<file path="src/rtl/rf_writeback_ctrl_pkg.sv">
// Shared types and constants for the register-file writeback stage.
package rf_writeback_ctrl_pkg;

    localparam int XLEN_DEF = 32;
    localparam int AW_DEF   = 5;

    typedef enum logic [1:0] {
        IDLE     = 2'd0,
        WAIT_MEM = 2'd1,
        COMMIT   = 2'd2
    } wb_state_t;

    localparam logic [2:0] F3_LB  = 3'b000;
    localparam logic [2:0] F3_LH  = 3'b001;
    localparam logic [2:0] F3_LW  = 3'b010;
    localparam logic [2:0] F3_LBU = 3'b100;
    localparam logic [2:0] F3_LHU = 3'b101;

endpackage

</file>
<file path="src/rtl/rf_writeback_ctrl_extract.sv">
// Load data extraction: selects byte/halfword lane and extends to XLEN.
module load_extract
    import rf_writeback_ctrl_pkg::*;
#(
    parameter int XLEN = XLEN_DEF
) (
    input  logic [2:0]      funct3,
    input  logic [1:0]      offset,
    input  logic [XLEN-1:0] word,
    output logic [XLEN-1:0] data
);

    logic [7:0]  b;
    logic [15:0] h;
    logic        sx;
    logic        is_b;
    logic        is_h;

    assign b    = word[{offset, 3'b000} +: 8];
    assign h    = word[{offset[1], 4'b0000} +: 16];
    assign sx   = ~funct3[2];
    assign is_b = (funct3 == F3_LB) || (funct3 == F3_LBU);
    assign is_h = (funct3 == F3_LH) || (funct3 == F3_LHU);

    always_comb begin
        data = word;
        unique case (1'b1)
            is_b:    data = {{(XLEN-8){sx & b[7]}}, b};
            is_h:    data = {{(XLEN-16){sx & h[15]}}, h};
            default: data = word;
        endcase
    end

endmodule

</file>
<file path="src/rtl/rf_writeback_ctrl.sv">
// Writeback stage: ALU commits, one outstanding load, x0 suppression.
// Optional RF_WB_TIMEOUT_EN aborts a load stuck in WAIT_MEM.
module rf_writeback_ctrl
    import rf_writeback_ctrl_pkg::*;
#(
    parameter int XLEN    = XLEN_DEF,
    parameter int AW      = AW_DEF,
    parameter int TIMEOUT = 255
) (
    input  logic            clk,
    input  logic            rst,
    input  logic            alu_valid,
    input  logic [AW-1:0]   alu_rd,
    input  logic [XLEN-1:0] alu_result,
    input  logic            ld_req_valid,
    output logic            ld_req_ready,
    input  logic [AW-1:0]   ld_rd,
    input  logic [2:0]      ld_funct3,
    input  logic [1:0]      ld_offset,
    input  logic            mem_rsp_valid,
    input  logic [XLEN-1:0] mem_rsp_data,
    output logic            rf_load,
    output logic [AW-1:0]   rf_addr,
    output logic [XLEN-1:0] rf_data,
    output logic            stall,
    output logic            wb_err
);

    wb_state_t       state;
    wb_state_t       state_nxt;
    logic [AW-1:0]   ld_rd_q;
    logic [2:0]      ld_f3_q;
    logic [1:0]      ld_off_q;
    logic [XLEN-1:0] ld_data_q;
    logic [XLEN-1:0] ext_data;
    logic            ld_acc;
    logic            rsp_take;
    logic            timeout;
    logic            wr_en;
    logic [AW-1:0]   wr_addr;
    logic [XLEN-1:0] wr_data;
    logic            wr_go;

    load_extract #(.XLEN(XLEN)) u_ext (
        .funct3 (ld_f3_q),
        .offset (ld_off_q),
        .word   (mem_rsp_data),
        .data   (ext_data)
    );

    assign ld_req_ready = (state == IDLE);
    assign stall        = (state != IDLE);
    assign ld_acc       = ld_req_valid & ld_req_ready;
    assign rsp_take     = (state == WAIT_MEM) & mem_rsp_valid;
    assign wr_go        = wr_en && (wr_addr != '0);

`ifdef RF_WB_TIMEOUT_EN
    localparam int CW = ($clog2(TIMEOUT + 1) > 8) ? $clog2(TIMEOUT + 1) : 8;
    logic [CW-1:0] cnt;

    always_ff @(posedge clk or negedge rst) begin
        if (!rst) begin
            cnt <= '0;
        end else if (ld_acc) begin
            cnt <= '0;
        end else if (state == WAIT_MEM) begin
            cnt <= cnt + 1'b1;
        end
    end

    // A response on the final cycle beats the abort.
    assign timeout = (state == WAIT_MEM) && !mem_rsp_valid &&
                     (cnt == CW'(TIMEOUT - 1));
`else
    assign timeout = 1'b0;
`endif

    always_comb begin
        state_nxt = state;
        wr_en     = 1'b0;
        wr_addr   = alu_rd;
        wr_data   = alu_result;
        unique case (state)
            IDLE: begin
                wr_en = alu_valid;
                if (ld_acc) state_nxt = WAIT_MEM;
            end
            WAIT_MEM: begin
                if (rsp_take)     state_nxt = COMMIT;
                else if (timeout) state_nxt = IDLE;
            end
            COMMIT: begin
                wr_en     = 1'b1;
                wr_addr   = ld_rd_q;
                wr_data   = ld_data_q;
                state_nxt = IDLE;
            end
            default: state_nxt = IDLE;
        endcase
    end

    always_ff @(posedge clk or negedge rst) begin
        if (!rst) begin
            state     <= IDLE;
            rf_load   <= 1'b0;
            rf_addr   <= '0;
            rf_data   <= '0;
            wb_err    <= 1'b0;
            ld_rd_q   <= '0;
            ld_f3_q   <= '0;
            ld_off_q  <= '0;
            ld_data_q <= '0;
        end else begin
            state   <= state_nxt;
            rf_load <= wr_go;
            wb_err  <= timeout;
            if (wr_go) begin
                rf_addr <= wr_addr;
                rf_data <= wr_data;
            end
            if (ld_acc) begin
                ld_rd_q  <= ld_rd;
                ld_f3_q  <= ld_funct3;
                ld_off_q <= ld_offset;
            end
            if (rsp_take) ld_data_q <= ext_data;
        end
    end

endmodule
</file>
<file path="config.mk">
export PLATFORM = ihp-sg13g2
export DESIGN_NAME = rf_writeback_ctrl
export DESIGN_NICKNAME = d
export VERILOG_FILES = /design/src/rtl/rf_writeback_ctrl_pkg.sv /design/src/rtl/rf_writeback_ctrl_extract.sv /design/src/rtl/rf_writeback_ctrl.sv
export SDC_FILE = /design/constraint.sdc
export NUM_CORES = 1
export LEC_CHECK = 0
export ABC_AREA = 1
export BUFFER_PORTS_ARGS = -buffer_cell sg13g2_buf_4
export CAP_MARGIN = 10
export CORE_MARGIN = 22
export CORE_UTILIZATION = 48
export DETAILED_ROUTE_END_ITERATION = 8
export GPL_TIMING_DRIVEN = 0
export PLACE_DENSITY = 0.78
export SYNTH_ARGS = -nofsm -noshare
export SYNTH_HDL_FRONTEND = slang
export SYNTH_SLANG_ARGS = --single-unit
</file>
<file path="constraint.sdc">
create_clock -name clk -period 1.19 [get_ports clk]
set_clock_uncertainty 0.2 [all_clocks]
set_input_delay 0.0595 -clock clk [delete_from_list [all_inputs] [get_ports clk]]
set_output_delay 0.0595 -clock clk [all_outputs]
set_load 0.03 [all_outputs]
</file>
<file path="ihp-sg13g2_excerpts/config.mk">
# From ihp-sg13g2/config.mk (excerpt)
# The design's config.mk overrides what is set with ?=.
export DONT_USE_CELLS += \
sg13g2_lgcp_1 \
sg13g2_sighold \
sg13g2_slgcp_1 \
sg13g2_dfrbp_2
export IO_PLACER_V ?= Metal2
export IO_PLACER_H ?= Metal3
export CORE_MARGIN ?= 17.5
export PLACE_DENSITY ?= 0.65
export MIN_ROUTING_LAYER    ?= Metal2
export MAX_ROUTING_LAYER    ?= Metal5
</file>
<file path="ihp-sg13g2_excerpts/tech.lef">
# From ihp-sg13g2/lef/sg13g2_tech.lef (excerpt)
LAYER Metal2
  TYPE ROUTING ;
  DIRECTION VERTICAL ;
  PITCH 0.48 ;
  WIDTH 0.20 ;
END Metal2
LAYER Metal3
  TYPE ROUTING ;
  DIRECTION HORIZONTAL ;
  PITCH 0.42 ;
  WIDTH 0.20 ;
END Metal3
LAYER Metal4
  TYPE ROUTING ;
  DIRECTION VERTICAL ;
  PITCH 0.48 ;
  WIDTH 0.20 ;
END Metal4
LAYER Metal5
  TYPE ROUTING ;
  DIRECTION HORIZONTAL ;
  PITCH 0.42 ;
  WIDTH 0.20 ;
END Metal5
# From ihp-sg13g2/lef/sg13g2_stdcell.lef (excerpt)
SITE CoreSite
  CLASS CORE ;
  SIZE 0.48 BY 3.78 ;
END CoreSite
</file>
<file path="ihp-sg13g2_excerpts/setRC.tcl">
# From ihp-sg13g2/setRC.tcl (excerpt)
# kohm/um and pF/um, for estimates until the routed wires are extracted.
set_layer_rc -layer Metal2 -resistance 2.53519E-03 -capacitance 1.69121E-04
set_layer_rc -layer Metal3 -resistance 1.54329E-03 -capacitance 1.82832E-04
set_layer_rc -layer Metal4 -resistance 6.31424E-04 -capacitance 1.66454E-04
set_layer_rc -layer Metal5 -resistance 6.84051E-04 -capacitance 8.57431E-05
set_wire_rc -signal -resistance 2.07259E-03 -capacitance 1.73072E-04
set_wire_rc -clock -resistance 2.48603E-03 -capacitance 1.44812E-04
</file>
<file path="ihp-sg13g2_excerpts/cells.lib">
/* An excerpt, not the whole library; the values are those that the flow read. Cells: for some kinds
   of gate, the type with the most total area after synthesis (run 1). Some cells of the worst setup
   path after layout (run 1) are included. Delay tables are given for some arcs of that path, cut to
   the rows and columns near its slews and loads. Further tables are examples, with their first few
   index points only. Other cells, attributes and tables are omitted. */
/* ihp-sg13g2/lib/sg13g2_stdcell_typ_1p20V_25C.lib */
library (sg13g2_stdcell_typ_1p20V_25C) {
  delay_model : table_lookup;
  capacitive_load_unit (1,pf);
  leakage_power_unit : "1pW";
  time_unit : "1ns";
  voltage_unit : "1V";
  input_threshold_pct_fall : 50;
  input_threshold_pct_rise : 50;
  nom_temperature : 25;
  nom_voltage : 1.2;
  output_threshold_pct_fall : 50;
  output_threshold_pct_rise : 50;
  slew_lower_threshold_pct_fall : 20;
  slew_lower_threshold_pct_rise : 20;
  slew_upper_threshold_pct_fall : 80;
  slew_upper_threshold_pct_rise : 80;
  operating_conditions (sg13g2_stdcell_typ_1p20V_25C) {
    process : 1;
    temperature : 25;
    voltage : 1.2;
  }
  lu_table_template (TIMING_DELAY_7x7ds1) {
    variable_1 : input_net_transition;
    variable_2 : total_output_net_capacitance;
  }
  power_lut_template (passive_POWER_7x1ds1) {
    variable_1 : input_transition_time;
  }
  cell (sg13g2_a21oi_1) {
    area : 9.072;
    cell_leakage_power : 114.477;
    pin (Y) {
      direction : "output";
      function : "!((A1*A2)+B1)";
    }
    pin (A1) {
      direction : "input";
      capacitance : 0.00301392;
      rise_capacitance : 0.00298592;
      fall_capacitance : 0.00304192;
    }
    pin (A2) {
      direction : "input";
      capacitance : 0.00304949;
      rise_capacitance : 0.00309582;
      fall_capacitance : 0.00300316;
    }
    pin (B1) {
      direction : "input";
      capacitance : 0.00287829;
      rise_capacitance : 0.0029488;
      fall_capacitance : 0.00280779;
    }
  }
  cell (sg13g2_buf_4) {
    area : 14.5152;
    pin (X) {
      direction : "output";
      function : "A";
      timing () {
        related_pin : "A";
        timing_sense : positive_unate;
        timing_type : combinational;
        cell_fall (TIMING_DELAY_7x7ds1) {
          index_1 ("0.0966, 0.174, 0.3294");
          index_2 ("0.001, 0.0936");
          values ( \
            "0.0998451, 0.165055", \
            "0.124525, 0.191821", \
            "0.159644, 0.231784" \
          );
        }
      }
    }
    pin (A) {
      direction : "input";
      capacitance : 0.00370215;
      rise_capacitance : 0.0038592;
      fall_capacitance : 0.00354511;
    }
  }
  cell (sg13g2_dfrbpq_1) {
    area : 48.9888;
    cell_leakage_power : 510.516;
    pin (Q) {
      direction : "output";
      function : "IQ";
    }
    pin (CLK) {
      direction : "input";
      capacitance : 0.00276968;
      rise_capacitance : 0.00296935;
      fall_capacitance : 0.00253673;
      internal_power () {
        rise_power (passive_POWER_7x1ds1) {
          index_1 ("0.0186, 0.0966");
          values ( \
            "0.0110468, 0.0106605" \
          );
        }
      }
    }
    pin (D) {
      direction : "input";
      capacitance : 0.00141962;
      rise_capacitance : 0.00140953;
      fall_capacitance : 0.00142972;
    }
    pin (RESET_B) {
      direction : "input";
      capacitance : 0.00508666;
      rise_capacitance : 0.00509659;
      fall_capacitance : 0.00507838;
    }
    ff (IQ,IQN) {
      clear : "RESET_B'";
      clocked_on : "CLK";
      next_state : "D";
    }
  }
  cell (sg13g2_dfrbpq_2) {
    area : 50.8032;
    pin (Q) {
      direction : "output";
      function : "IQ";
      timing () {
        related_pin : "CLK";
        timing_sense : non_unate;
        timing_type : rising_edge;
        cell_fall (TIMING_DELAY_7x7ds1) {
          index_1 ("0.0186, 0.0966, 0.174");
          index_2 ("0.001, 0.0468");
          values ( \
            "0.166796, 0.229169", \
            "0.204373, 0.266674", \
            "0.229688, 0.291984" \
          );
        }
      }
    }
    pin (CLK) {
      direction : "input";
      capacitance : 0.00277906;
      rise_capacitance : 0.00297907;
      fall_capacitance : 0.00254571;
    }
    pin (D) {
      direction : "input";
      capacitance : 0.00142328;
      rise_capacitance : 0.00141333;
      fall_capacitance : 0.00143324;
    }
    pin (RESET_B) {
      direction : "input";
      capacitance : 0.00513072;
      rise_capacitance : 0.00514108;
      fall_capacitance : 0.00512209;
    }
    ff (IQ,IQN) {
      clear : "RESET_B'";
      clocked_on : "CLK";
      next_state : "D";
    }
  }
  cell (sg13g2_inv_4) {
    area : 10.8864;
    pin (Y) {
      direction : "output";
      function : "!(A)";
      timing () {
        related_pin : "A";
        timing_sense : negative_unate;
        timing_type : combinational;
        cell_rise (TIMING_DELAY_7x7ds1) {
          index_1 ("0.0186, 0.0966");
          index_2 ("0.001, 0.0936");
          values ( \
            "0.01671, 0.0844096", \
            "0.031066, 0.126824" \
          );
        }
      }
    }
    pin (A) {
      direction : "input";
      capacitance : 0.0112211;
      rise_capacitance : 0.0114223;
      fall_capacitance : 0.0110198;
    }
  }
  cell (sg13g2_mux2_1) {
    area : 18.144;
    cell_leakage_power : 246.339;
    pin (X) {
      direction : "output";
      function : "(!S*A0)+(S*A1)";
    }
    pin (A0) {
      direction : "input";
      capacitance : 0.00278055;
      rise_capacitance : 0.00282301;
      fall_capacitance : 0.00273808;
    }
    pin (A1) {
      direction : "input";
      capacitance : 0.00288461;
      rise_capacitance : 0.0029269;
      fall_capacitance : 0.00284232;
    }
    pin (S) {
      direction : "input";
      capacitance : 0.00505031;
      rise_capacitance : 0.00509659;
      fall_capacitance : 0.00500403;
    }
  }
  cell (sg13g2_nand2_1) {
    area : 7.2576;
    cell_leakage_power : 81.2456;
    pin (Y) {
      direction : "output";
      function : "!(A*B)";
    }
    pin (A) {
      direction : "input";
      capacitance : 0.00288593;
      rise_capacitance : 0.00292764;
      fall_capacitance : 0.00284422;
    }
    pin (B) {
      direction : "input";
      capacitance : 0.00297812;
      rise_capacitance : 0.00309603;
      fall_capacitance : 0.0028602;
    }
  }
  cell (sg13g2_nand2_2) {
    area : 10.8864;
    pin (Y) {
      direction : "output";
      function : "!(A*B)";
      timing () {
        related_pin : "A";
        timing_sense : negative_unate;
        timing_type : combinational;
        cell_fall (TIMING_DELAY_7x7ds1) {
          index_1 ("0.0186, 0.0966");
          index_2 ("0.001, 0.0468");
          values ( \
            "0.027759, 0.128487", \
            "0.0486642, 0.169885" \
          );
        }
      }
    }
    pin (A) {
      direction : "input";
      capacitance : 0.00559162;
      rise_capacitance : 0.00568422;
      fall_capacitance : 0.00549903;
    }
    pin (B) {
      direction : "input";
      capacitance : 0.00571313;
      rise_capacitance : 0.00595231;
      fall_capacitance : 0.00547395;
    }
  }
}
</file>
* The excerpt's cells in the synthesized netlist (run 1)
Cells by type:
- dfrbpq_1 | count 82, area of all instances 4017.1 um2
- nand2_1 | count 110, area of all instances 798.3 um2
- mux2_1 | count 31, area of all instances 562.5 um2
- a21oi_1 | count 50, area of all instances 453.6 um2
- nand2_2 | count 12, area of all instances 130.6 um2
- buf_4 | count 5, area of all instances 72.6 um2
- inv_4 | count 1, area of all instances 10.9 um2
- types not in the excerpt (15) | count 185, area of all instances 1656.2 um2
- total | count 476, area of all instances 7701.8 um2

* Cell delays on the worst setup path of the routed design (run 1)
Loads are pin plus wire capacitance. Wire resistance can move a delay away from a plain table lookup.
Launch: path kind register to register, clock arrival at the launching flip-flop 0.3368 ns
Arcs:
- dfrbpq_2 | pins CLK->Q, edge in and out rise->fall, wire delay to the input 0.0000 ns, input slew 0.0353 ns, fanout 2, load capacitance 0.0164 pF, arc delay 0.1958 ns
- inv_4 | pins A->Y, edge in and out fall->rise, wire delay to the input 0.0002 ns, input slew 0.0380 ns, fanout 3, load capacitance 0.0124 pF, arc delay 0.0295 ns
- nand2_2 | pins A->Y, edge in and out rise->fall, wire delay to the input 0.0000 ns, input slew 0.0231 ns, fanout 2, load capacitance 0.0168 pF, arc delay 0.0641 ns
- buf_8 | pins A->X, edge in and out fall->fall, wire delay to the input 0.0002 ns, input slew 0.0615 ns, fanout 6, load capacitance 0.0372 pF, arc delay 0.0962 ns
- o21ai_1 | pins A2->Y, edge in and out fall->rise, wire delay to the input 0.0005 ns, input slew 0.0298 ns, fanout 2, load capacitance 0.0188 pF, arc delay 0.1884 ns
- buf_1 | pins A->X, edge in and out rise->rise, wire delay to the input 0.0005 ns, input slew 0.2128 ns, fanout 1, load capacitance 0.0071 pF, arc delay 0.1296 ns
- nand3_1 | pins B->Y, edge in and out rise->fall, wire delay to the input 0.0001 ns, input slew 0.0441 ns, fanout 2, load capacitance 0.0174 pF, arc delay 0.1629 ns
- buf_4 | pins A->X, edge in and out fall->fall, wire delay to the input 0.0003 ns, input slew 0.1635 ns, fanout 3, load capacitance 0.0468 pF, arc delay 0.1538 ns
- buf_16 | pins A->X, edge in and out fall->fall, wire delay to the input 0.0006 ns, input slew 0.0531 ns, fanout 3, load capacitance 0.0646 pF, arc delay 0.0906 ns
- buf_16 | pins A->X, edge in and out fall->fall, wire delay to the input 0.0012 ns, input slew 0.0283 ns, fanout 3, load capacitance 0.0338 pF, arc delay 0.0735 ns
- buf_16 | pins A->X, edge in and out fall->fall, wire delay to the input 0.0004 ns, input slew 0.0224 ns, fanout 8, load capacitance 0.0471 pF, arc delay 0.0730 ns
- nand3_1 | pins A->Y, edge in and out fall->rise, wire delay to the input 0.0004 ns, input slew 0.0244 ns, fanout 1, load capacitance 0.0152 pF, arc delay 0.0685 ns
- nand2_2 | pins A->Y, edge in and out rise->fall, wire delay to the input 0.0003 ns, input slew 0.0808 ns, fanout 1, load capacitance 0.0062 pF, arc delay 0.0576 ns
At the end point: arrival 1.7249 ns, data required time 1.2164 ns, slack -0.5085 ns

==> impl_results.html, run 1 <==
<table>
<tr><th>Metric</th><th>Value</th></tr>
<tr><th colspan="2">Outcome</th></tr>
<tr><td>Status</td><td>finished, violations left</td></tr>
<tr><td>Violations in the final reports</td><td>negative hold slack, max-fanout violations, negative setup slack</td></tr>
<tr><th colspan="2">Hold path</th></tr>
<tr><td>Hold Crit Start</td><td>alu_rd[0]</td></tr>
<tr><td>Kind of path behind the tightest hold check</td><td>primary input to register</td></tr>
<tr><td>Worst Hold Endpoint</td><td>rf_addr[0]$_DFFE_PN0P_</td></tr>
<tr><td>Cell depth of the worst min-delay path</td><td>5</td></tr>
<tr><th colspan="2">Critical path</th></tr>
<tr><td>Worst r2r dst</td><td>rf_data[27]$_DFFE_PN0P_</td></tr>
<tr><td>Critical path peak fanout</td><td>8</td></tr>
<tr><td>Required time of the critical path</td><td>approximately 1.2 ns</td></tr>
<tr><td>Worst endpoint data arrival time</td><td>around 1.7 ns</td></tr>
<tr><td>R2R setup slack</td><td>-0.51 ns</td></tr>
<tr><td>Worst Setup Path Type</td><td>register to register</td></tr>
<tr><td>Endpoint class of the critical path</td><td>register</td></tr>
<tr><td>Worst-case reg-to-reg path depth</td><td>12</td></tr>
<tr><td>Startpoint of the lowest-slack register-to-register path</td><td>state[0]$_DFFE_PN0P_</td></tr>
<tr><td>Startpoint types</td><td>register</td></tr>
<tr><th colspan="2">Synthesis</th></tr>
<tr><td>Gate count after technology mapping</td><td>476</td></tr>
<tr><td>Synthesized area divided by synthesized cell count</td><td>around 16 sq um</td></tr>
<tr><td>Post-synth net total</td><td>560</td></tr>
<tr><td>Synth cell types</td><td>22</td></tr>
<tr><td>Post-synthesis instance area</td><td>just under 0.008 sq mm</td></tr>
<tr><td>Synthesis Warnings</td><td>1</td></tr>
<tr><td>Sequential element share of the synthesized area</td><td>around 52%</td></tr>
<tr><td>Most instantiated flip-flop cell in the synthesis netlist</td><td>sg13g2_dfrbpq_1</td></tr>
<tr><td>Number of register bits inferred by synthesis</td><td>around 80</td></tr>
<tr><th colspan="2">Drt</th></tr>
<tr><td>Routed via count</td><td>around 5500</td></tr>
<tr><td>Per-cell via count in the routed design</td><td>between 6 and 7</td></tr>
<tr><td>Remaining antenna violation count</td><td>0</td></tr>
<tr><td>Post-detailed-route DRC marker count</td><td>0</td></tr>
<tr><td>Average routed wire per standard cell</td><td>36.9 um</td></tr>
<tr><td>Number of DRC violations after detailed-routing iteration 0</td><td>around 600</td></tr>
<tr><td>Number of search-and-repair iterations in the first detailed-routing pass</td><td>5</td></tr>
<tr><td>Final WL</td><td>30.1 mm</td></tr>
<tr><th colspan="2">Timing</th></tr>
<tr><td>Max Fclk</td><td>just under 0.6 GHz</td></tr>
<tr><td>Number of max-fanout violations in the final report</td><td>1</td></tr>
<tr><td>RSZ-0062 raised after global routing</td><td>true</td></tr>
<tr><td>Final count of pins violating max slew</td><td>0</td></tr>
<tr><td>Transition at the pin with the smallest max-transition slack</td><td>~0.33 ns</td></tr>
<tr><td>Final WS setup</td><td>-0.509 ns</td></tr>
<tr><td>Hold Vio Cnt, Final</td><td>5</td></tr>
<tr><td>Slew HR</td><td>87.0%</td></tr>
<tr><td>Final Critical Period</td><td>roughly 1.7 ns</td></tr>
<tr><td>Endpoints failing setup</td><td>75</td></tr>
<tr><td>Crit share post-route</td><td>143%</td></tr>
<tr><td>Worst Hold Margin</td><td>-0.182 ns</td></tr>
<tr><th colspan="2">Cells and area</th></tr>
<tr><td>Area growth syn-to-layout</td><td>74.6%</td></tr>
<tr><td>Number of nets in the layout</td><td>between 800 and 900</td></tr>
<tr><td>Area of the multi-input gates</td><td>about 0.0034 sq mm</td></tr>
<tr><td>Antenna diode count</td><td>0</td></tr>
<tr><td>Area occupied by registers</td><td>~0.004 sq mm</td></tr>
<tr><td>Fraction of layout cells with a size suffix above 1</td><td>~38%</td></tr>
<tr><td>Non-filler cells, final</td><td>roughly 820</td></tr>
<tr><td>Fill cell total of the finished layout</td><td>406</td></tr>
<tr><th colspan="2">Floorplanning</th></tr>
<tr><td>Starting density of the core</td><td>between 40% and 50%</td></tr>
<tr><td>Tapcell count</td><td>0</td></tr>
<tr><td>Area of the die</td><td>between 0.02 and 0.03 sq mm</td></tr>
<tr><td>Core region area</td><td>0.0157 sq mm</td></tr>
<tr><td>Die Wd</td><td>171 um</td></tr>
<tr><td>Std-Cell Rows</td><td>33</td></tr>
<tr><td>I/O pins</td><td>around 130</td></tr>
<tr><td>Vertical die dimension</td><td>roughly 170 um</td></tr>
<tr><th colspan="2">Clock tree</th></tr>
<tr><td>Library cell used as clock root buffer</td><td>sg13g2_buf_4</td></tr>
<tr><td>Number of buffers created by CTS</td><td>17</td></tr>
<tr><td>Worst skew pair latency</td><td>~0.34 ns</td></tr>
<tr><td>Clock H-tree levels</td><td>4</td></tr>
<tr><td>Worst-case clock buffer depth</td><td>2</td></tr>
<tr><td>Hold buffer count at cts</td><td>77</td></tr>
<tr><td>Clock tree from TritonCTS</td><td>done</td></tr>
<tr><td>Clock slew at reported path FFs</td><td>roughly 0.040 ns</td></tr>
<tr><td>Clk sink count</td><td>82</td></tr>
<tr><th colspan="2">Global routing</th></tr>
<tr><td>Antenna violations before repair</td><td>0</td></tr>
<tr><td>First-pass GRT wire length</td><td>roughly 40 mm</td></tr>
<tr><td>Global-route usage over all layers</td><td>roughly 12%</td></tr>
<tr><td>Overflow after GRT</td><td>0</td></tr>
<tr><td>Via count of the first global-routing pass</td><td>~5100</td></tr>
<tr><td>Maximum number of pins on one net before global-route repair</td><td>17</td></tr>
<tr><th colspan="2">Power</th></tr>
<tr><td>PwrDens</td><td>1020 mW/mm^2</td></tr>
<tr><td>Leakage power</td><td>331 nW</td></tr>
<tr><td>Worst ir drop on vdd</td><td>roughly 20000 uV</td></tr>
<tr><td>Total power draw</td><td>between 0.01 and 0.015 W</td></tr>
<tr><th colspan="2">Placement</th></tr>
<tr><td>IO buf count</td><td>123</td></tr>
<tr><td>Final HPWL DP</td><td>around 16 mm</td></tr>
<tr><td>Cell count after placement</td><td>646</td></tr>
<tr><td>Placer's final routability congestion estimate</td><td>approximately 0.55</td></tr>
<tr><th colspan="2">Job</th></tr>
<tr><td>Max-cap violation count</td><td>0</td></tr>
</table>
==> worst max-delay path by stage <==
| stage | slack [ns] | end | from | depth (start not counted) |
|---|---|---|---|---|
| final | -0.51 | rf_data[27]$_DFFE_PN0P_ | state[0]$_DFFE_PN0P_ | 12 |
| after CTS | -0.27 | rf_data[15]$_DFFE_PN0P_ | state[0]$_DFFE_PN0P_ | 11 |
| after global routing | -0.59 | rf_data[26]$_DFFE_PN0P_ | state[0]$_DFFE_PN0P_ | 12 |
| after floorplan | -0.02 | rf_data[18]$_DFFE_PN0P_ | state[0]$_DFFE_PN0P_ | 11 |
| after detailed placement | -0.86 | rf_addr[1]$_DFFE_PN0P_ | state[0]$_DFFE_PN0P_ | 14 |
| after global placement | -0.14 | rf_data[15]$_DFFE_PN0P_ | state[0]$_DFFE_PN0P_ | 9 |
==> Yosys cell counts, types with 3 or more instances <==
master | n | share of area [%]
sg13g2_nand3_1 | 44 | 5.2
sg13g2_buf_1 | 12 | 1.1
sg13g2_buf_8 | 6 | 1.8
sg13g2_a22oi_1 | 10 | 1.4
sg13g2_buf_4 | 5 | 0.94
sg13g2_nor2_1 | 39 | 3.7
sg13g2_buf_2 | 12 | 1.4
sg13g2_mux2_1 | 31 | 7.3
sg13g2_inv_1 | 27 | 1.9
sg13g2_a221oi_1 | 9 | 1.7
sg13g2_a21oi_1 | 50 | 5.9
sg13g2_nand2b_1 | 3 | 0.35
sg13g2_o21ai_1 | 18 | 2.1
sg13g2_dfrbpq_1 | 82 | 52
sg13g2_nand2_1 | 110 | 10
sg13g2_nand2_2 | 12 | 1.7
==> power by group <==
group          internal [W]  total (W)  switching (W)
clock network       0.00106    0.00190       0.000838
logic               0.00278    0.00572        0.00294
registers           0.00546    0.00607       0.000610
==> logic make-up (layout without fill, tap and decap cells) <==
logic type,count (synthesis),in the layout,synth area share [%]
compound gates,89,89,11.5
simple gates,210,210,21.6
mux,31,31,7.30
other cells,1,1,0.0942
buf+inv,63,404,7.37
flops,82,82,52.2
==> layer usage <==
metal | part of all wire, % | vias up | GRT usage [%] | wire length, um
Metal5 | 0.48 | - | 0 | 146
Metal4 | 14 | 21 | 1.34 | 4160
Metal3 | 37 | 541 | 16.5 | 11000
Metal2 | 49 | 2617 | 34.2 | 14800
Metal1 | - | 2344 | - | -
==> state kept, by name, indices dropped and copies added (netlist names) <==
signal and count:
ld_data_q 32, state 2, ld_f3_q 3, rf_data 32
ld_rd_q 5, rf_addr 5, ld_off_q 2, rf_load 1
==> layout make-up <==
class / count / share of cell area (%)
Sequential cell: 82 / 29.9
Clock buffer: 18 / 2.97
Buffer: 29 / 4.30
Clock inverter: 14 / 0.567
Inverter: 28 / 1.30
Multi-Input combinational cell: 330 / 25.2
Timing Repair Buffer: 315 / 35.7
Tie cell: 1 / 0.0540
==> through the flow <==
step	TNS (ns)	util [%]	cell area, sq um	hold slack (ns)	setup WS, ns
final	-23.01	85.4	13500	-0.182	-0.509
after global routing	-28.26	85.4	13500	-0.201	-0.589
after detailed placement	-35.76	63.1	9940	0.0209	-0.860
after CTS	-10.81	82.8	13000	-0.221	-0.270
after floorplan	-0.365	-	7810	-0.0596	-0.0154
after global placement	-6.02	60.9	9590	0.0175	-0.137
==> placed cells by master (no fill, tap or decap) <==
master	count
sg13g2_tielo	1
sg13g2_dfrbpq_1	78
sg13g2_inv_1	36
sg13g2_buf_8	50
sg13g2_mux2_1	31
sg13g2_nand2_1	70
sg13g2_buf_16	17
sg13g2_a22oi_1	10
sg13g2_buf_2	18
sg13g2_inv_2	3
sg13g2_nor2_2	7
sg13g2_inv_4	3
sg13g2_nand3_1	44
sg13g2_nor2_1	32
sg13g2_a21oi_1	31
sg13g2_a21o_2	1
sg13g2_buf_4	132
sg13g2_or2_2	1
sg13g2_o21ai_1	18
sg13g2_nand2b_1	3
sg13g2_a21oi_2	20
sg13g2_a221oi_1	9
sg13g2_nand2_2	52
sg13g2_dfrbpq_2	4
sg13g2_nor3_2	1
sg13g2_buf_1	68
sg13g2_dlygate4sd3_1	77
==> critical path: stages, from the launching register on <==
cell and delay [ns]:
sg13g2_dfrbpq_2 0.20, sg13g2_inv_4 0.03, sg13g2_nand2_2 0.06, sg13g2_buf_8 0.10
sg13g2_o21ai_1 0.19, sg13g2_buf_1 0.13, sg13g2_nand3_1 0.16, sg13g2_buf_4 0.15
sg13g2_buf_16 0.09, sg13g2_buf_16 0.07, sg13g2_buf_16 0.07, sg13g2_nand3_1 0.07
sg13g2_nand2_2 0.06
==> repair_timing <==
action / CTS / global route
hold endpoints to repair: 85 / 5
resized for setup: 154 / 54
endpoints found under the setup margin: 72 / 78
setup buffers: 58 / 15
pin swaps: 45 / 33
Note: power is estimated with default switching activity, not from simulation.
==> run 2: changes to the inputs <==
--- a/config.mk
+++ b/config.mk
@@ -6,7 +6,7 @@
 export NUM_CORES = 1
 export LEC_CHECK = 0
 export ABC_AREA = 1
-export BUFFER_PORTS_ARGS = -buffer_cell sg13g2_buf_4
+export BUFFER_PORTS_ARGS = -buffer_cell sg13g2_buf_2
 export CAP_MARGIN = 10
 export CORE_MARGIN = 22
 export CORE_UTILIZATION = 48
==> impl_results.html, run 2 (synthesized netlist as in run 1, its figures left out) <==
<table>
<tr><th>Metric</th><th>Value</th></tr>
<tr><th colspan="2">Power</th></tr>
<tr><td>Switching Share</td><td>32.9% (+0.87 points)</td></tr>
<tr><td>PwrDens</td><td>1040 mW/mm^2 (+2.3%)</td></tr>
<tr><td>Total power draw</td><td>0.0142 W (+3.7%)</td></tr>
<tr><td>Fraction of power consumed by the clock network</td><td>13.5% (-0.4 points)</td></tr>
<tr><td>Net switching power</td><td>0.00467 W (+6.5%)</td></tr>
<tr><td>Power Internal</td><td>0.00952 W (+2.4%)</td></tr>
<tr><td>Sequential Power Share</td><td>43.0% (-1.4 points)</td></tr>
<tr><td>Worst ir drop on vdd</td><td>18500 uV (-5.1%)</td></tr>
<tr><td>Combinational power share</td><td>43.5% (+1.7 points)</td></tr>
<tr><td>Leakage power</td><td>322 nW (-2.5%)</td></tr>
<tr><th colspan="2">Floorplanning</th></tr>
<tr><td>I/O pins</td><td>125 (unchanged)</td></tr>
<tr><td>Die Wd</td><td>171 um (unchanged)</td></tr>
<tr><td>Tapcell count</td><td>0 (unchanged)</td></tr>
<tr><td>Area of the die</td><td>0.0291 sq mm (unchanged)</td></tr>
<tr><td>Core region area</td><td>0.0157 sq mm (unchanged)</td></tr>
<tr><td>Starting density of the core</td><td>48.9% (unchanged)</td></tr>
<tr><td>Std-Cell Rows</td><td>33 (unchanged)</td></tr>
<tr><td>Vertical die dimension</td><td>171 um (unchanged)</td></tr>
<tr><th colspan="2">Critical path</th></tr>
<tr><td>R2R setup slack</td><td>-0.48 ns (+0.02 ns)</td></tr>
<tr><td>Critical path peak fanout</td><td>3 (-5)</td></tr>
<tr><td>Startpoint types</td><td>register</td></tr>
<tr><td>Worst r2r dst</td><td>rf_addr[0]$_DFFE_PN0P_</td></tr>
<tr><td>Worst Setup Path Type</td><td>register to register</td></tr>
<tr><td>Startpoint of the lowest-slack register-to-register path</td><td>state[1]$_DFFE_PN0P_</td></tr>
<tr><td>Worst-case reg-to-reg path depth</td><td>14 (+2)</td></tr>
<tr><td>Endpoint class of the critical path</td><td>register</td></tr>
<tr><td>Required time of the critical path</td><td>1.21 ns (about the same)</td></tr>
<tr><td>Worst endpoint data arrival time</td><td>1.69 ns (-0.03 ns)</td></tr>
<tr><th colspan="2">Timing</th></tr>
<tr><td>Number of max-fanout violations in the final report</td><td>1 (unchanged)</td></tr>
<tr><td>Crit share post-route</td><td>141% (-2.0 points)</td></tr>
<tr><td>Transition at the pin with the smallest max-transition slack</td><td>0.266 ns (-0.0587 ns)</td></tr>
<tr><td>Max Fclk</td><td>0.597 GHz (+1.4%)</td></tr>
<tr><td>Worst Hold Margin</td><td>-0.0985 ns (+0.0837 ns)</td></tr>
<tr><td>Final WS setup</td><td>-0.485 ns (+0.0236 ns)</td></tr>
<tr><td>Slew HR</td><td>89.4% (+2.3 points)</td></tr>
<tr><td>Hold Vio Cnt, Final</td><td>2 (-3)</td></tr>
<tr><td>Final count of pins violating max slew</td><td>0 (unchanged)</td></tr>
<tr><td>Final Critical Period</td><td>1.67 ns (-0.0236 ns)</td></tr>
<tr><td>Endpoints failing setup</td><td>74 (-1.3%)</td></tr>
<tr><td>RSZ-0062 raised after global routing</td><td>true</td></tr>
<tr><th colspan="2">Clock tree</th></tr>
<tr><td>Library cell used as clock root buffer</td><td>sg13g2_buf_4</td></tr>
<tr><td>Number of buffers created by CTS</td><td>17 (unchanged)</td></tr>
<tr><td>Clock H-tree levels</td><td>4 (unchanged)</td></tr>
<tr><td>Hold buffer count at cts</td><td>77 (unchanged)</td></tr>
<tr><td>Clock tree from TritonCTS</td><td>done</td></tr>
<tr><td>Worst skew pair latency</td><td>0.35 ns (about the same)</td></tr>
<tr><td>Clk sink count</td><td>82 (unchanged)</td></tr>
<tr><td>Worst-case clock buffer depth</td><td>2 (unchanged)</td></tr>
<tr><td>Clock slew at reported path FFs</td><td>0.04 ns (about the same)</td></tr>
<tr><th colspan="2">Placement</th></tr>
<tr><td>Cell count after placement</td><td>646 (unchanged)</td></tr>
<tr><td>Final HPWL DP</td><td>16.1 mm (-0.33%)</td></tr>
<tr><td>Placed Area</td><td>0.00927 sq mm (-6.7%)</td></tr>
<tr><td>Placer's final routability congestion estimate</td><td>0.547 (-0.11%)</td></tr>
<tr><td>Worst slack at placement</td><td>-0.848 ns (+0.0124 ns)</td></tr>
<tr><td>IO buf count</td><td>123 (unchanged)</td></tr>
<tr><th colspan="2">Cells and area</th></tr>
<tr><td>Most frequent standard cell in the layout excluding fill and tap cells</td><td>sg13g2_buf_2</td></tr>
<tr><td>Post-route design area</td><td>0.0136 sq mm (+1.3%)</td></tr>
<tr><td>Area growth syn-to-layout</td><td>76.9%</td></tr>
<tr><td>Biggest regs</td><td>ld_data_q (32), rf_data (32)</td></tr>
<tr><td>Number of nets in the layout</td><td>916 (+3.2%)</td></tr>
<tr><td>Antenna diode count</td><td>0 (unchanged)</td></tr>
<tr><td>Fraction of layout cells with a size suffix above 1</td><td>44.4% (+6.6 points)</td></tr>
<tr><td>Non-filler cells, final</td><td>845 (+3.4%)</td></tr>
<tr><td>Commonest cells after routing, fill and taps aside</td><td>sg13g2_buf_2 (135), sg13g2_buf_1 (85), sg13g2_nand2_2 (79)</td></tr>
<tr><th colspan="2">Drt</th></tr>
<tr><td>Per-cell via count in the routed design</td><td>6.73 (-0.51%)</td></tr>
<tr><td>Routed length on Metal3</td><td>11.6 mm (+5.2%)</td></tr>
<tr><td>Final WL</td><td>31.3 mm (+3.9%)</td></tr>
<tr><td>Total length of routed Metal4 wires</td><td>4.63 mm (+11%)</td></tr>
<tr><td>Remaining antenna violation count</td><td>0 (unchanged)</td></tr>
<tr><td>Number of search-and-repair iterations in the first detailed-routing pass</td><td>5 (unchanged)</td></tr>
<tr><td>Average routed wire per standard cell</td><td>37.1 um (+0.49%)</td></tr>
<tr><td>Routed via count</td><td>5683 (+2.9%)</td></tr>
<tr><td>Number of DRC violations after detailed-routing iteration 0</td><td>538 (-12%)</td></tr>
<tr><td>Post-detailed-route DRC marker count</td><td>0 (unchanged)</td></tr>
<tr><td>Wl on Metal2</td><td>14.9 mm (+0.82%)</td></tr>
<tr><th colspan="2">Global routing</th></tr>
<tr><td>Global-route usage over all layers</td><td>12.9% (+0.52 points)</td></tr>
<tr><td>First-pass GRT wire length</td><td>41.2 mm (+3.4%)</td></tr>
<tr><td>Maximum number of pins on one net before global-route repair</td><td>17 (unchanged)</td></tr>
<tr><td>Overflow after GRT</td><td>0 (unchanged)</td></tr>
<tr><td>Antenna violations before repair</td><td>0 (unchanged)</td></tr>
<tr><td>Via count of the first global-routing pass</td><td>5292 (+3.1%)</td></tr>
<tr><th colspan="2">Outcome</th></tr>
<tr><td>Status</td><td>finished, violations left</td></tr>
<tr><td>Violations in the final reports</td><td>negative hold slack, max-fanout violations, negative setup slack</td></tr>
<tr><th colspan="2">Hold path</th></tr>
<tr><td>Kind of path behind the tightest hold check</td><td>primary input to register</td></tr>
<tr><td>Cell depth of the worst min-delay path</td><td>6 (+1)</td></tr>
<tr><td>Hold Crit Start</td><td>alu_rd[2]</td></tr>
<tr><td>Worst Hold Endpoint</td><td>rf_addr[2]$_DFFE_PN0P_</td></tr>
<tr><th colspan="2">Job</th></tr>
<tr><td>Max-cap violation count</td><td>0 (unchanged)</td></tr>
</table>
-- run 2: cell count changes in the layout (fill, tap and decap cells not counted), sizes merged --
cell / change
buf: +28
-- run 2: worst max path at each step --
stage,from,to,slack (ns),depth (start not counted)
floorplan,state[0]$_DFFE_PN0P_,rf_data[18]$_DFFE_PN0P_,-0.02,11
global placement,rst,rf_data[12]$_DFFE_PN0P_,-0.31,1
detailed placement,state[0]$_DFFE_PN0P_,rf_data[29]$_DFFE_PN0P_,-0.85,13
CTS,state[0]$_DFFE_PN0P_,rf_data[21]$_DFFE_PN0P_,-0.27,11
global route,state[0]$_DFFE_PN0P_,rf_data[6]$_DFFE_PN0P_,-0.51,13
finish,state[1]$_DFFE_PN0P_,rf_addr[0]$_DFFE_PN0P_,-0.48,14
-- run 2: metal layers --
layer / vias up / global-route usage (%) / part of all wire, %
Metal4: 30 / 2.23 / 15
Metal1: 2394 / - / -
Metal3: 589 / 17.4 / 37
Metal2: 2670 / 34.5 / 48
Metal5: - / 0 / 0.55
-- run 2: cell type report --
| class | instances | area (sq um) |
|---|---|---|
| fillers | 405 | 2120 |
| clock inverters | 14 | 76.2 |
| flip-flops and latches | 82 | 4030 |
| clock buffers | 18 | 399 |
| tie cells | 1 | 7.26 |
| plain buffers | 28 | 606 |
| repair buffers | 344 | 4720 |
| inverters | 28 | 183 |
| multi-input cells | 330 | 3610 |
-- run 2: power by group through the flow --
stage               clock [W]  combinational, W  sequential (W)
finish                0.00192           0.00617         0.00610
global route          0.00204           0.00644         0.00616
CTS                   0.00185           0.00500         0.00596
detailed placement          0           0.00346         0.00595
global placement            0           0.00324         0.00590
floorplan                   0           0.00167         0.00639
-- run 2: timing repair --
action,4_1_cts,5_1_grt
gates cloned,0,0
hold endpoints to repair,77,2
resized for setup,211,90
endpoints found under the setup margin,72,83
pin swaps,50,64
setup buffers,84,26
-- run 2: worst max-delay path, stage by stage (launching register included) --
cell and delay [ns]:
sg13g2_dfrbpq_2 0.22, sg13g2_buf_1 0.11, sg13g2_nand3_1 0.13, sg13g2_nand2_2 0.08, sg13g2_buf_1 0.07, sg13g2_buf_1 0.07
sg13g2_buf_1 0.07, sg13g2_buf_1 0.07, sg13g2_buf_1 0.07, sg13g2_buf_1 0.07, sg13g2_buf_1 0.07, sg13g2_buf_1 0.07
sg13g2_buf_1 0.07, sg13g2_nand3_1 0.12, sg13g2_nand2_2 0.06
-- run 2: stage by stage --
step                      util, %  hold slack, ns  setup TNS, ns
after floorplan                 -         -0.0596         -0.365
after global placement       56.7         0.00901         -30.16
after detailed placement     58.8          0.0173         -35.20
after CTS                    82.2          -0.157          -9.90
after global routing         86.5          -0.110         -23.72
final                        86.5         -0.0985         -20.42
==> run 3: changes to the inputs <==
--- a/config.mk
+++ b/config.mk
@@ -12,7 +12,7 @@
 export CORE_UTILIZATION = 48
 export DETAILED_ROUTE_END_ITERATION = 8
 export GPL_TIMING_DRIVEN = 0
-export PLACE_DENSITY = 0.78
+export PLACE_DENSITY = 0.8
 export SYNTH_ARGS = -nofsm -noshare
 export SYNTH_HDL_FRONTEND = slang
 export SYNTH_SLANG_ARGS = --single-unit
==> impl_results.html, run 3 (synthesized netlist as in run 1, its figures left out) <==
<table>
<tr><th>Metric</th><th>Value</th></tr>
<tr><th colspan="2">Outcome</th></tr>
<tr><td>Status</td><td>finished, violations left</td></tr>
<tr><td>Violations in the final reports</td><td>negative hold slack, max-fanout violations, negative setup slack</td></tr>
<tr><th colspan="2">Timing</th></tr>
<tr><td>Worst Hold Margin</td><td>-0.171 ns (-0.0720 ns)</td></tr>
<tr><td>Final Critical Period</td><td>1.64 ns (-0.0342 ns)</td></tr>
<tr><td>Endpoints failing setup</td><td>71 (-4.1%)</td></tr>
<tr><td>Final WS setup</td><td>-0.451 ns (+0.0342 ns)</td></tr>
<tr><td>Slew HR</td><td>88.2% (-1.2 points)</td></tr>
<tr><td>Max Fclk</td><td>0.610 GHz (+2.1%)</td></tr>
<tr><td>RSZ-0062 raised after global routing</td><td>true</td></tr>
<tr><td>Final count of pins violating max slew</td><td>0 (unchanged)</td></tr>
<tr><td>Crit share post-route</td><td>138% (-2.9 points)</td></tr>
<tr><td>Number of max-fanout violations in the final report</td><td>1 (unchanged)</td></tr>
<tr><td>Transition at the pin with the smallest max-transition slack</td><td>0.296 ns (+0.0299 ns)</td></tr>
<tr><td>Hold Vio Cnt, Final</td><td>3 (+1)</td></tr>
<tr><th colspan="2">Cells and area</th></tr>
<tr><td>Fraction of the core area covered by cells at the end of the flow</td><td>82.6% (-3.9 points)</td></tr>
<tr><td>Area growth syn-to-layout</td><td>69.0%</td></tr>
<tr><td>Commonest cells after routing, fill and taps aside</td><td>sg13g2_buf_2 (145), sg13g2_dlygate4sd3_1 (77), sg13g2_dfrbpq_1 (77)</td></tr>
<tr><td>Antenna diode count</td><td>0 (unchanged)</td></tr>
<tr><td>Most frequent standard cell in the layout excluding fill and tap cells</td><td>sg13g2_buf_2</td></tr>
<tr><td>Number of nets in the layout</td><td>891 (-2.7%)</td></tr>
<tr><td>Biggest regs</td><td>ld_data_q (32), rf_data (32)</td></tr>
<tr><td>Fraction of layout cells with a size suffix above 1</td><td>40.5% (-3.9 points)</td></tr>
<tr><th colspan="2">Drt</th></tr>
<tr><td>Number of search-and-repair iterations in the first detailed-routing pass</td><td>5 (unchanged)</td></tr>
<tr><td>Routed via count</td><td>5412 (-4.8%)</td></tr>
<tr><td>Average routed wire per standard cell</td><td>34.9 um (-5.8%)</td></tr>
<tr><td>Wl on Metal2</td><td>14.1 mm (-5.6%)</td></tr>
<tr><td>Total length of routed Metal4 wires</td><td>3.36 mm (-27%)</td></tr>
<tr><td>Highest layer used for signal routing</td><td>Metal5</td></tr>
<tr><td>Remaining antenna violation count</td><td>0 (unchanged)</td></tr>
<tr><td>Number of DRC violations after detailed-routing iteration 0</td><td>572 (+6.3%)</td></tr>
<tr><td>Post-detailed-route DRC marker count</td><td>0 (unchanged)</td></tr>
<tr><td>Routed length on Metal3</td><td>11.1 mm (-4.7%)</td></tr>
<tr><td>Final WL</td><td>28.7 mm (-8.5%)</td></tr>
<tr><td>Per-cell via count in the routed design</td><td>6.60 (-1.9%)</td></tr>
<tr><th colspan="2">Critical path</th></tr>
<tr><td>R2R setup slack</td><td>-0.45 ns (+0.03 ns)</td></tr>
<tr><td>Worst-case reg-to-reg path depth</td><td>15 (+1)</td></tr>
<tr><td>Worst endpoint data arrival time</td><td>1.66 ns (-0.03 ns)</td></tr>
<tr><td>Endpoint class of the critical path</td><td>register</td></tr>
<tr><td>Worst Setup Path Type</td><td>register to register</td></tr>
<tr><td>Critical path peak fanout</td><td>8 (+5)</td></tr>
<tr><td>Worst r2r dst</td><td>rf_data[21]$_DFFE_PN0P_</td></tr>
<tr><td>Required time of the critical path</td><td>1.21 ns (about the same)</td></tr>
<tr><td>Startpoint of the lowest-slack register-to-register path</td><td>state[0]$_DFFE_PN0P_</td></tr>
<tr><td>Startpoint types</td><td>register</td></tr>
<tr><td>Launch point of the worst path</td><td>state[0]$_DFFE_PN0P_</td></tr>
<tr><th colspan="2">Job</th></tr>
<tr><td>Max-cap violation count</td><td>0 (unchanged)</td></tr>
<tr><th colspan="2">Placement</th></tr>
<tr><td>Placer's final routability congestion estimate</td><td>0.552 (+0.88%)</td></tr>
<tr><td>Worst slack at placement</td><td>-0.872 ns (-0.0235 ns)</td></tr>
<tr><td>IO buf count</td><td>123 (unchanged)</td></tr>
<tr><td>Final HPWL DP</td><td>16.3 mm (+1.2%)</td></tr>
<tr><th colspan="2">Floorplanning</th></tr>
<tr><td>I/O pins</td><td>125 (unchanged)</td></tr>
<tr><td>Core region area</td><td>0.0157 sq mm (unchanged)</td></tr>
<tr><td>Starting density of the core</td><td>48.9% (unchanged)</td></tr>
<tr><td>Std-Cell Rows</td><td>33 (unchanged)</td></tr>
<tr><td>Area of the die</td><td>0.0291 sq mm (unchanged)</td></tr>
<tr><td>Tapcell count</td><td>0 (unchanged)</td></tr>
<tr><td>Vertical die dimension</td><td>171 um (unchanged)</td></tr>
<tr><td>Die Wd</td><td>171 um (unchanged)</td></tr>
<tr><th colspan="2">Hold path</th></tr>
<tr><td>Cell depth of the worst min-delay path</td><td>5 (-1)</td></tr>
<tr><td>Kind of path behind the tightest hold check</td><td>primary input to register</td></tr>
<tr><td>Worst Hold Endpoint</td><td>rf_addr[1]$_DFFE_PN0P_</td></tr>
<tr><td>Hold Crit Start</td><td>alu_rd[1]</td></tr>
<tr><th colspan="2">Power</th></tr>
<tr><td>PwrDens</td><td>1030 mW/mm^2 (-1.1%)</td></tr>
<tr><td>Leakage power</td><td>343 nW (+6.5%)</td></tr>
<tr><td>Worst ir drop on vdd</td><td>16300 uV (-12%)</td></tr>
<tr><th colspan="2">Clock tree</th></tr>
<tr><td>Clock H-tree levels</td><td>4 (unchanged)</td></tr>
<tr><td>Clock slew at reported path FFs</td><td>0.04 ns (about the same)</td></tr>
<tr><td>Worst-case clock buffer depth</td><td>2 (unchanged)</td></tr>
<tr><td>Number of buffers created by CTS</td><td>17 (unchanged)</td></tr>
<tr><td>Hold buffer count at cts</td><td>77 (unchanged)</td></tr>
<tr><td>Library cell used as clock root buffer</td><td>sg13g2_buf_4</td></tr>
<tr><td>Worst skew pair latency</td><td>0.34 ns (about the same)</td></tr>
<tr><td>Clk sink count</td><td>82 (unchanged)</td></tr>
<tr><td>Clock tree from TritonCTS</td><td>done</td></tr>
<tr><th colspan="2">Global routing</th></tr>
<tr><td>Maximum number of pins on one net before global-route repair</td><td>17 (unchanged)</td></tr>
<tr><td>Overflow after GRT</td><td>0 (unchanged)</td></tr>
<tr><td>Global-route usage over all layers</td><td>13.0% (+0.089 points)</td></tr>
<tr><td>First-pass GRT wire length</td><td>41.3 mm (+0.28%)</td></tr>
<tr><td>Via count of the first global-routing pass</td><td>5281 (-0.21%)</td></tr>
<tr><td>Antenna violations before repair</td><td>0 (unchanged)</td></tr>
</table>
==> run 3: repair_timing <==
item,in CTS,in global routing
resized for setup,197,35
pin swaps,42,21
setup buffers,68,12
endpoints found under the setup margin,71,77
hold endpoints to repair,81,4
==> run 3: worst max path at each step <==
stage / slack (ns) / cells after the start / to
CTS: -0.32 / 14 / rf_data[17]$_DFFE_PN0P_
detailed placement: -0.87 / 13 / rf_addr[0]$_DFFE_PN0P_
floorplan: -0.02 / 11 / rf_data[18]$_DFFE_PN0P_
finish: -0.45 / 15 / rf_data[21]$_DFFE_PN0P_
global placement: -0.32 / 1 / rf_data[8]$_DFFE_PN0P_
global route: -0.52 / 13 / rf_data[3]$_DFFE_PN0P_
==> run 3: cell type report <==
type | instances | area, sq um
Inverter | 28 | 172
Timing Repair Buffer | 316 | 4170
Clock buffer | 18 | 399
Tie cell | 1 | 7.26
Buffer | 31 | 642
Sequential cell | 82 | 4030
Multi-Input combinational cell | 330 | 3520
Fill cell | 464 | 2730
Clock inverter | 14 | 76.2
==> run 3: routing by layer <==
| metal | global-route usage [%] | vias up |
|---|---|---|
| Metal5 | 0.110 | - |
| Metal4 | 2.17 | 19 |
| Metal3 | 17.2 | 466 |
| Metal2 | 35.1 | 2592 |
| Metal1 | - | 2335 |
==> run 3: where the power goes <==
part,internal (W),switching (W)
logic,0.00252,0.00290
clock network,0.00106,0.000849
registers,0.00546,0.000600
==> run 3: critical path, stage by stage, from the launching register on <==
cell	delay (ns)
sg13g2_dfrbpq_2	0.20
sg13g2_inv_4	0.04
sg13g2_nand2_2	0.06
sg13g2_buf_8	0.09
sg13g2_buf_16	0.08
sg13g2_nand2_2	0.03
sg13g2_nand2_2	0.07
sg13g2_nor2_2	0.08
sg13g2_nand3_1	0.12
sg13g2_buf_1	0.12
sg13g2_buf_8	0.09
sg13g2_buf_16	0.08
sg13g2_buf_8	0.07
sg13g2_buf_8	0.08
sg13g2_nand3_1	0.06
sg13g2_nand2_2	0.06
==> run 3: metrics by stage <==
step,hold slack (ns),instances,setup TNS [ns],total power [W],instance area [sq um]
after floorplan,-0.0596,476,-0.365,0.00806,7810
after global placement,0.00905,599,-30.46,0.00914,8930
after detailed placement,0.0147,645,-35.99,0.00941,9260
after CTS,-0.206,813,-12.56,0.0127,12800
after global routing,-0.176,820,-24.77,0.0138,13000
final,-0.171,820,-20.77,0.0134,13000
